===== src/rtl/cmd_seq_pkg.sv =====
// cmd_seq_pkg -- shared definitions for the command sequencer.
//   Opcode constants for the broadcast bus, bit positions of the fields in
//   the job commit command, the FSM state type, the captured-job record and
//   two helpers that build the bus words for a job.
package cmd_seq_pkg;

    localparam int CMD_W     = 20;
    localparam int OP_W      = 3;
    localparam int NUM_WORDS = 5;

    localparam logic [OP_W-1:0] OP_INJ0   = 3'd0;
    localparam logic [OP_W-1:0] OP_INJ1   = 3'd1;
    localparam logic [OP_W-1:0] OP_INJ2   = 3'd2;
    localparam logic [OP_W-1:0] OP_INJ3   = 3'd3;
    localparam logic [OP_W-1:0] OP_INJ4   = 3'd4;
    localparam logic [OP_W-1:0] OP_RD5    = 3'd5;
    localparam logic [OP_W-1:0] OP_RD6    = 3'd6;
    localparam logic [OP_W-1:0] OP_COMMIT = 3'd7;

    // Commit command field positions
    localparam int CMT_CYCLE_LSB  = 0;
    localparam int CMT_CYCLE_W    = 5;
    localparam int CMT_INJECT_BIT = 5;
    localparam int CMT_SAMPLE_BIT = 6;
    localparam int CMT_ID_LSB     = 8;
    localparam int CMT_ID_W       = 8;

    typedef enum logic [1:0] {
        S_IDLE   = 2'd0,
        S_SETUP  = 2'd1,
        S_STROBE = 2'd2,
        S_HOLD   = 2'd3
    } state_t;

    typedef struct packed {
        logic [7:0]   id;
        logic [4:0]   cycle;
        logic         inject;
        logic         sample;
        logic [99:0]  words;
    } job_t;

    // Inject wins when both inject and sample are requested.
    function automatic logic [CMD_W-1:0] commit_cmd(input job_t j);
        logic [CMD_W-1:0] c;
        c = '0;
        c[CMT_CYCLE_LSB +: CMT_CYCLE_W] = j.cycle;
        c[CMT_INJECT_BIT]               = j.inject;
        c[CMT_SAMPLE_BIT]               = j.sample & ~j.inject;
        c[CMT_ID_LSB +: CMT_ID_W]       = j.id;
        return c;
    endfunction

    function automatic logic [CMD_W-1:0] job_word(input job_t j, input logic [2:0] k);
        logic [CMD_W-1:0] w;
        case (k)
            3'd0:    w = j.words[19:0];
            3'd1:    w = j.words[39:20];
            3'd2:    w = j.words[59:40];
            3'd3:    w = j.words[79:60];
            3'd4:    w = j.words[99:80];
            default: w = '0;
        endcase
        return w;
    endfunction

endpackage


===== src/rtl/cmd_seq.sv =====
// cmd_seq -- drives the shared command/opcode/async_strobe broadcast bus.
//   Each transfer: load command/opcode, wait SETUP cycles, toggle the strobe,
//   hold HOLD cycles. A job is six chained transfers (inject words 0..4, then
//   the commit) with the next load on the edge the previous HOLD ends.
//   Optional feature: job path compiled only with macro CMD_SEQ_JOB_EN;
//   without it the job ports remain but job_ready/job_done are tied low.
// Ports:
//   clk, rst_n                 clock, synchronous active-low reset
//   in_valid/in_ready          single command handshake (in_opcode, in_command)
//   job_valid/job_ready        job handshake (job_id, job_cycle, job_inject,
//                              job_sample, job_words = 5 x 20-bit words)
//   command, opcode,
//   async_strobe               registered broadcast bus
//   busy, job_done,
//   strobe_count               status: not idle, job finished pulse, toggles
module cmd_seq
    import cmd_seq_pkg::*;
#(
    parameter int SETUP = 2,
    parameter int HOLD  = 8
) (
    input  logic         clk,
    input  logic         rst_n,
    input  logic         in_valid,
    output logic         in_ready,
    input  logic [2:0]   in_opcode,
    input  logic [19:0]  in_command,
    input  logic         job_valid,
    output logic         job_ready,
    input  logic [7:0]   job_id,
    input  logic [4:0]   job_cycle,
    input  logic         job_inject,
    input  logic         job_sample,
    input  logic [99:0]  job_words,
    output logic [19:0]  command,
    output logic [2:0]   opcode,
    output logic         async_strobe,
    output logic         busy,
    output logic         job_done,
    output logic [15:0]  strobe_count
);

    state_t            state;
    logic [7:0]        cnt;       // shared SETUP/HOLD down-counter
    logic [CMD_W-1:0]  pend_cmd;  // transfer waiting to be put on the bus
    logic [OP_W-1:0]   pend_op;

    assign in_ready = rst_n && (state == S_IDLE);
    assign busy     = (state != S_IDLE);

`ifdef CMD_SEQ_JOB_EN
    job_t              job_q;
    logic              job_act;
    logic [2:0]        widx;      // index of the transfer on the bus (5 = commit)
    logic [2:0]        nxt_idx;
    logic [OP_W-1:0]   nxt_op;
    logic [CMD_W-1:0]  nxt_cmd;

    assign job_ready = rst_n && (state == S_IDLE) && !in_valid;

    always_comb begin
        nxt_idx = widx + 3'd1;
        nxt_op  = nxt_idx;
        nxt_cmd = job_word(job_q, nxt_idx);
        if (nxt_idx == 3'd5) begin
            nxt_op  = OP_COMMIT;
            nxt_cmd = commit_cmd(job_q);
        end
    end
`else
    logic unused_job;
    assign unused_job = ^{job_valid, job_id, job_cycle, job_inject, job_sample, job_words};
    assign job_ready  = 1'b0;
`endif

    always_ff @(posedge clk) begin
        if (!rst_n) begin
            state        <= S_IDLE;
            cnt          <= '0;
            command      <= '0;
            opcode       <= OP_RD5;  // a reset glitch on the strobe only hits unused slot 5
            async_strobe <= 1'b0;
            strobe_count <= '0;
            job_done     <= 1'b0;
`ifdef CMD_SEQ_JOB_EN
            job_act      <= 1'b0;
            widx         <= '0;
`endif
        end else begin
            job_done <= 1'b0;
            case (state)
                S_IDLE: begin
                    if (in_valid) begin
                        pend_cmd <= in_command;
                        pend_op  <= in_opcode;
                        cnt      <= 8'(SETUP);
                        state    <= S_SETUP;
                    end
`ifdef CMD_SEQ_JOB_EN
                    else if (job_valid) begin
                        job_q.id     <= job_id;
                        job_q.cycle  <= job_cycle;
                        job_q.inject <= job_inject;
                        job_q.sample <= job_sample;
                        job_q.words  <= job_words;
                        job_act      <= 1'b1;
                        widx         <= '0;
                        pend_cmd     <= job_words[19:0];
                        pend_op      <= OP_INJ0;
                        cnt          <= 8'(SETUP);
                        state        <= S_SETUP;
                    end
`endif
                end

                // Reloading the bus every SETUP cycle is harmless: pend_* is
                // stable, and it makes the first SETUP edge the load edge.
                S_SETUP: begin
                    command <= pend_cmd;
                    opcode  <= pend_op;
                    if (cnt == 8'd1) begin
                        state <= S_STROBE;
                    end else begin
                        cnt <= cnt - 8'd1;
                    end
                end

                S_STROBE: begin
                    async_strobe <= ~async_strobe;
                    strobe_count <= strobe_count + 16'd1;
                    cnt          <= 8'(HOLD);
                    state        <= S_HOLD;
                end

                S_HOLD: begin
                    if (cnt != 8'd1) begin
                        cnt <= cnt - 8'd1;
                    end else begin
`ifdef CMD_SEQ_JOB_EN
                        if (job_act && (widx != 3'd5)) begin
                            // Chain: this edge is the next transfer's load edge.
                            command  <= nxt_cmd;
                            opcode   <= nxt_op;
                            pend_cmd <= nxt_cmd;
                            pend_op  <= nxt_op;
                            widx     <= nxt_idx;
                            cnt      <= 8'(SETUP - 1);
                            state    <= (SETUP == 1) ? S_STROBE : S_SETUP;
                        end else begin
                            job_done <= job_act;
                            job_act  <= 1'b0;
                            state    <= S_IDLE;
                        end
`else
                        state <= S_IDLE;
`endif
                    end
                end

                default: state <= S_IDLE;
            endcase
        end
    end

endmodule


===== config.mk =====
export PLATFORM = ihp-sg13g2
export DESIGN_NAME = cmd_seq
export DESIGN_NICKNAME = d
export VERILOG_FILES = /design/src/rtl/cmd_seq_pkg.sv /design/src/rtl/cmd_seq.sv
export SDC_FILE = /design/constraint.sdc
export NUM_CORES = 1
export LEC_CHECK = 0
export BUFFER_PORTS_ARGS = -buffer_cell sg13g2_buf_1
export CAP_MARGIN = 20
export CORE_MARGIN = 18
export CORE_UTILIZATION = 40
export DETAILED_ROUTE_END_ITERATION = 12
export PLACE_DENSITY_LB_ADDON = 0.08
export SLEW_MARGIN = 40
export SYNTH_ARGS = -nofsm -noshare
export SYNTH_HDL_FRONTEND = slang
export SYNTH_SLANG_ARGS = --single-unit

===== constraint.sdc =====
create_clock -name clk -period 3.6 [get_ports clk]
set_input_delay 1.08 -clock clk [delete_from_list [all_inputs] [get_ports clk]]
set_output_delay 1.08 -clock clk [all_outputs]
set_load 0.01 [all_outputs]

# Yosys cells after proc, flatten, opt, wreduce, memory -nomap -nowiden
# Cells that the tools add are included.
# Widths: inputs -> output; s select.
# totals
ff_bits,73
in_bits,142
word_cells,35
# op_classes
add_sub_neg,2
n_eq_ne,10
n_mux,8
n_bitwise,1
reduce_logical,6
# ops
op,n
$pmux 8 s4,1
$mux 8,3
$add 16x1->16 const B,1
$ne 2x2->1 const B,5
$reduce_and 3->1,3
$eq 8x1->1 const B,1
$ne 8x1->1 const B,1
$pmux 2 s4,1
$sub 8x1->8 const B,1
$mux 2,3
$eq 2x2->1 const B,2
$eq 2x1->1 const B,1
$logic_not 2->1,1
$reduce_bool 2->1,1
$logic_and 1x1->1,1
$not 1->1,1

# Depth between registers and ports, before layout
# Gate-level depths: netlist of run 1.
# depth
word_depth,3
ltp_mapped,7

# Worst setup path before layout of run 1
# OpenSTA, ideal clock, no wires.
# synth_path
path_kind,input to output
start,in rst_n
end,out in_ready
t_arrival_ps,1268
setup_slack_ps,1252
stages,2
cell_sequence,inv_1 > nor2_1
# synth_between
elab_chain_len,1
# synth_rtl
element,line_no,source
start: declaration,cmd_seq.sv:23,"input logic rst_n,"
$logic_and 1x1->1,cmd_seq.sv:48,assign in_ready = rst_n && (state == S_IDLE);
end: declaration,cmd_seq.sv:25,"output logic in_ready,"
# No other way between the ends.

# Worst setup path in the final report of run 1
# Same ends and word-level chain as after synthesis.

==> results of run 1 <==
## metal layers
layer,share of wire,up-vias
Metal1,-,1311
Metal3,0.46,19
Metal4,0.0071,2
Metal2,0.53,971
Metal5,0.00064,-
## cell usage in the layout, fill, tap and decap left out, drive strengths merged
| master | synthesis | layout |
|---|---|---|
| buf | 16 | 103 |
| dfrbpq | 73 | 73 |
| tiehi | 1 | 73 |
| nor2 | 31 | 31 |
| mux2 | 30 | 30 |
| nand2 | 29 | 29 |
| nand2b | 24 | 24 |
| a21oi | 23 | 23 |
| inv | 7 | 14 |
| xnor2 | 13 | 13 |
| nand3 | 7 | 7 |
| and2 | 7 | 7 |
| nor3 | 7 | 7 |
| nand4 | 4 | 4 |
| or4 | 4 | 4 |
| o21ai | 4 | 4 |
| nor4 | 4 | 4 |
| or2 | 3 | 3 |
| and4 | 2 | 2 |
| xor2 | 2 | 2 |
| nor2b | 2 | 2 |
| tielo | 1 | 2 |
| nand3b | 1 | 1 |
| a21o | 1 | 1 |
| a22oi | 1 | 1 |
| a221oi | 1 | 1 |
## final timing paths
kind | startpoint | end | slack [ns]
setup / recovery | rst_n | in_ready | 0.95
setup reg to reg | state[1] | pend_cmd[17] | 2.14
hold reg to reg | pend_cmd[14] | command[14] | 0.29
hold / removal | pend_cmd[14] | command[14] | 0.29
## where the power goes
part           total, mW  switching, mW  internal (mW)
Clock              0.557          0.216          0.340
Combinational      0.164         0.0787         0.0851
Sequential          1.25         0.0332           1.22
Total               1.97          0.328           1.64
## state kept, by name, indices dropped and copies added, names as in the netlist
signal        count
async_strobe      1
state             2
command          20
cnt               8
pend_op           3
pend_cmd         20
strobe_count     16
opcode            3
## critical path: cells and delay by family
kind | cells | cell delay, ns
AND/OR/NAND/NOR | 1 | 0.14
buffers and inverters | 3 | 0.35
## cell families after synthesis
family                 Yosys count  synth area share
AND/OR/NAND/NOR                125            0.1842
flip-flops                      73            0.6070
AO/OA/AOI/OAI                   30           0.04804
other                            2          0.002464
buffers and inverters           23           0.02895
XOR/XNOR                        15           0.03696
multiplexers                    30           0.09239
## stage by stage
stage / instances / util / setup WS [ns] / total power, mW
3_5_place_dp: 441 / 0.4877 / 0.9144 / 1.426
3_3_place_gp: 441 / 0.4877 / 0.9043 / 1.423
6_report: 465 / 0.5180 / 0.9511 / 1.970
2_1_floorplan: 371 / - / 1.252 / 1.375
5_1_grt: 465 / 0.5180 / 0.8720 / 2.057
4_1_cts: 465 / 0.5180 / 0.9099 / 1.990
## area by class of cell
cell class / instances / area (µm²) / share of cell area
clock buffer: 17 / 391.9 / 0.05337
clock inverter: 7 / 38.10 / 0.005189
timing repair buffer: 86 / 624.2 / 0.08500
tie: 75 / 544.3 / 0.07413
multi-input combinational: 200 / 2130 / 0.2901
inverter: 7 / 38.10 / 0.005189
sequential: 73 / 3576 / 0.4870
==> results.txt, run 1 <==
Cells resized by post-CTS repair: 0
Netlist area before placement: 5891 µm²
Number of buffers inserted by post-CTS setup repair: 0
Synth warnings: 1
Final HPWL DP: 7348 µm
Iter 0 DRT Violations: 85
Cell type with the largest total area after synthesis: sg13g2_dfrbpq_1
Placed Instance Area: 6913 µm²
Most frequent cell on the critical path: sg13g2_buf_1
Net count of the finished layout: 602
Post-route fraction of the period consumed by the critical path: 0.7358
Leakage power of the design: 457.0 nW
Library cell with the highest instance count after synthesis: sg13g2_dfrbpq_1
Number of max-fanout violations in the final report: 1
Type of the worst min-delay path: reg2reg
Post-synthesis average cell area: 19.77 µm²
Via count of the routed design: 2,303
Headroom to the max-slew limit: 0.8444
Placeable core area: 14,170 µm²
Number of buffers between clock root and the deepest sink: 2
Post-layout minimum cycle time: 2.649 ns
Final non-filler cell area: 7343 µm²
Number of different library cells in the post-synthesis netlist: 29
Fraction of layout cells with a size suffix above 1: 0.04086
H-tree lvl count: 4
TritonCTS Sinks: 73
Run status: complete, but fails checks
Unrepaired setup endpoints after global routing: false
Critical-path maximum fanout: 6
Sequence of cells on the critical path: buf_1, inv_1, nor2_1, buf_1
Slew at the pin with the worst max-slew slack: 0.3900 ns
Die Outline Area: 24,760 µm²
Well Taps: 0
Fin Clk Skew: 0.002724 ns
Diodes inserted: 0
Clock buffer count from CTS: 17
Hold buffers post-CTS: 0
Global-route wire length before repair: 15,420 µm
Max-cap violation count: 0
Area added between synthesis and finish: 24.64%
Cell with the largest stage delay on the worst path: sg13g2_nor2_1
Share of the synthesized area in the top cell type: 0.6070
Register area share after synthesis: 0.6070
Wire length reported by the detailed router: 9430 µm
Routed wirelength normalized by instance count: 20.28 µm
Effective utilization at floorplan: 0.4156
Routed Metal4 length: 67 µm
Data arrival time of the worst path: 1.57 ns
Drt first pass iters: 4
Cell count after synthesis: 298
Vias per cell: 4.953
Metal3 wire len: 4341 µm
Critical path required time: 2.52 ns
Global-route congestion overflow total: 0
Final hold vios: 0
Global routing Metal4 resource utilization: 0
Pwr Density: 268.2 nW/µm²
Fraction of Metal3 tracks used by global routing: 0.09317
Post-detailed-route count of antenna-violating nets: 0
Violated checks: max-fanout violations
Register-to-Register Path Depth: 6
DIE WIDTH: 157.4 µm
Busiest layer in global routing: Metal2
Type of destination of the critical path: output pin
Most instantiated flip-flop cell in the synthesis netlist: sg13g2_dfrbpq_1
CTS clk-pin slew, worst paths: 0.03 ns
Num ports: 186
Fin Hold WS: 0.2948 ns
Pin count of the biggest net entering global routing: 17
Final TNS setup: 0 ns
Number of port buffers: 67
Fmax: 377.5 MHz
Vert. Die Dim: 157.4 µm
Most used standard cells in the synthesized netlist: sg13g2_dfrbpq_1, sg13g2_nor2_1, sg13g2_mux2_1
Setup violations, final: 0
Type of the worst setup path: in2out
Cell depth of the worst min-delay path: 2
Overall track demand over capacity in global routing: 0.05631
Routability Congestion: 0.5024
Peak per-stage delay on the critical path: 0.14 ns
Count of final max-slew check failures: 0
Metal2 routing resource usage after global routing: 0.1366
Via count of the first global-routing pass: 2,516
Root Buffer: sg13g2_buf_4
Cell types with the largest area share after synthesis: sg13g2_dfrbpq_1, sg13g2_mux2_1, sg13g2_nor2_1, sg13g2_nand2b_1, sg13g2_nand2_1
Number of antenna violations at the first check in global routing: 0
Element type at the critical path start: primary input
Post-route Metal2 wirelength: 5014 µm
Register bit total from synthesis: 73
Insertion delay to the later sink of the worst-skew pair: 0.33 ns
Filler cell count in the final layout: 819
Rows: 31
CTS tree: built
DRC violations left: 0
Worst-case vdd ir drop: 3488 µV
(Power assumes the default switching activity.)
==> run 2: changes to the inputs <==
- clock period: 3.6 -> 2.7 ns (I/O delays scaled with it)
==> results.txt, run 2 (synthesized netlist as in run 1, its figures left out) <==
Seq pwr share: 0.634
Number of max-fanout violations in the final report: 1
Post-route Metal2 wirelength: 5130 µm
Type of destination of the critical path: output pin
H-tree lvl count: 4
Critical-path maximum fanout: 5
Final non-filler cell area: 7350 µm²
Overall track demand over capacity in global routing: 0.05667
Most common library cell in the layout ignoring fill and taps: sg13g2_buf_1
Effective utilization at floorplan: 0.4156
Diodes inserted: 0
Setup violations, final: 0
Net count of the finished layout: 603
Post-layout minimum cycle time: 2.091 ns
Filler cell count in the final layout: 817
Area added between synthesis and finish: 24.76%
Routed Metal4 length: 49 µm
Most frequent cell on the critical path: sg13g2_buf_1
Drt first pass iters: 4
Clk network pwr share: 0.282
Peak per-stage delay on the critical path: 0.13 ns
Final HPWL DP: 7406 µm
Slew at the pin with the worst max-slew slack: 0.3943 ns
Routed wirelength normalized by instance count: 20.37 µm
Post-detailed-route count of antenna-violating nets: 0
Via count of the routed design: 2,256
Well Taps: 0
Largest registers: command x20, pend_cmd x20, strobe_count x16
Data arrival time of the worst path: 1.28 ns
Combinational group share of total power: 0.084
Unrepaired setup endpoints after global routing: false
Global-route congestion overflow total: 0
Number of antenna violations at the first check in global routing: 0
Fraction of layout cells with a size suffix above 1: 0.04077
Placed cells: 442
Post-route fraction of the period consumed by the critical path: 0.7743
Fin Clk Skew: 0.005019 ns
Critical path required time: 1.89 ns
Hold buffers post-CTS: 0
Most frequent cells in the layout: sg13g2_buf_1, sg13g2_dfrbpq_1, sg13g2_tiehi
Metal3 wire len: 4311 µm
Die Outline Area: 24,760 µm²
Final TNS setup: 0 ns
Number of buffers between clock root and the deepest sink: 2
Switching part of the total: 0.1661
Number of buffers inserted by post-CTS setup repair: 0
Pin count of the biggest net entering global routing: 17
Num ports: 186
Placeable core area: 14,170 µm²
CTS tree: built
Pwr Density: 357.1 nW/µm²
Root Buffer: sg13g2_buf_4
Element type at the critical path start: primary input
Type of the worst min-delay path: reg2reg
Rows: 31
Pint: 2.188 mW
DRC violations left: 0
Iter 0 DRT Violations: 112
CTS clk-pin slew, worst paths: 0.03 ns
DIE WIDTH: 157.4 µm
Routability Congestion: 0.5019
Worst-case vdd ir drop: 8410 µV
Count of final max-slew check failures: 0
Vias per cell: 4.841
Highest metal layer used by the detailed router: Metal4
Fmax: 478.3 MHz
Leakage power of the design: 457.2 nW
Wire length reported by the detailed router: 9491 µm
Global-route wire length before repair: 15,570 µm
Number of port buffers: 67
Kind of cell adding the most delay to the critical path: buffers and inverters
Final instance count without filler cells: 466
Via count of the first global-routing pass: 2,506
TritonCTS Sinks: 73
Clock buffer count from CTS: 17
Max-cap violation count: 0
Vert. Die Dim: 157.4 µm
Type of the worst setup path: in2out
Sequence of cells on the critical path: buf_1, inv_1, nor2_1, buf_1
Crit path buffers/inverters: 3
Placed Instance Area: 6920 µm²
Switching power summed over all nets: 0.4360 mW
Headroom to the max-slew limit: 0.8428
Insertion delay to the later sink of the worst-skew pair: 0.33 ns
Violated checks: max-fanout violations
Run status: complete, but fails checks
Cell with the largest stage delay on the worst path: sg13g2_nor2_1
Cells resized by post-CTS repair: 0
Final hold vios: 0
==> run 2: cell types whose count changed in the layout (fill, tap and decap cells not counted) <==
cell and delta:
sg13g2_buf_1 +1
==> run 2: worst register-to-register path, stage by stage, from the launching register on <==
cell and delay, ns:
sg13g2_dfrbpq_1 0.21, sg13g2_buf_1 0.15, sg13g2_inv_1 0.08, sg13g2_nor2_1 0.16, sg13g2_buf_1 0.20, sg13g2_buf_1 0.16
sg13g2_buf_1 0.17, sg13g2_nand2b_1 0.10, sg13g2_a21oi_1 0.06
==> run 2: layout make-up <==
type	instances	area, µm²	share of cell area
tie	75	544.3	0.07406
inverter	7	38.10	0.005184
clock inverter	7	38.10	0.005184
multi-input combinational	200	2130	0.2898
sequential	73	3576	0.4865
timing repair buffer	87	631.4	0.08590
clock buffer	17	391.9	0.05332
==> run 2: power groups by stage <==
stage / Sequential, mW / Clock (mW) / Combinational [mW]
after global routing: 1.68 / 0.813 / 0.250
after global placement: 1.68 / 0 / 0.219
final: 1.66 / 0.740 / 0.220
after CTS: 1.67 / 0.765 / 0.223
after floorplan: 1.67 / 0 / 0.159
after detailed placement: 1.68 / 0 / 0.221
==> run 2: routing by layer <==
layer	GRT usage	vias up
Metal5	0	-
Metal4	0	0
Metal3	0.09058	13
Metal2	0.1416	925
Metal1	-	1318
==> run 2: worst paths after layout <==
path	start	end	slack, ns	cells after the start
max	rst_n	in_ready	0.61	4
min	pend_cmd[10]	command[10]	0.29	2
max reg2reg	state[0]	command[2]	1.28	8
min reg2reg	pend_cmd[10]	command[10]	0.29	2
==> run 2: per-stage QoR <==
stage | util | total power, mW | hold slack, ns | worst slack [ns]
6_report | 0.5186 | 2.625 | 0.2924 | 0.6094
5_1_grt | 0.5186 | 2.738 | 0.3085 | 0.5135
4_1_cts | 0.5186 | 2.655 | 0.2946 | 0.5694
3_5_place_dp | 0.4882 | 1.903 | 0.2851 | 0.5728
3_3_place_gp | 0.4882 | 1.897 | 0.2783 | 0.5416
2_1_floorplan | - | 1.833 | 0.2733 | 0.8915
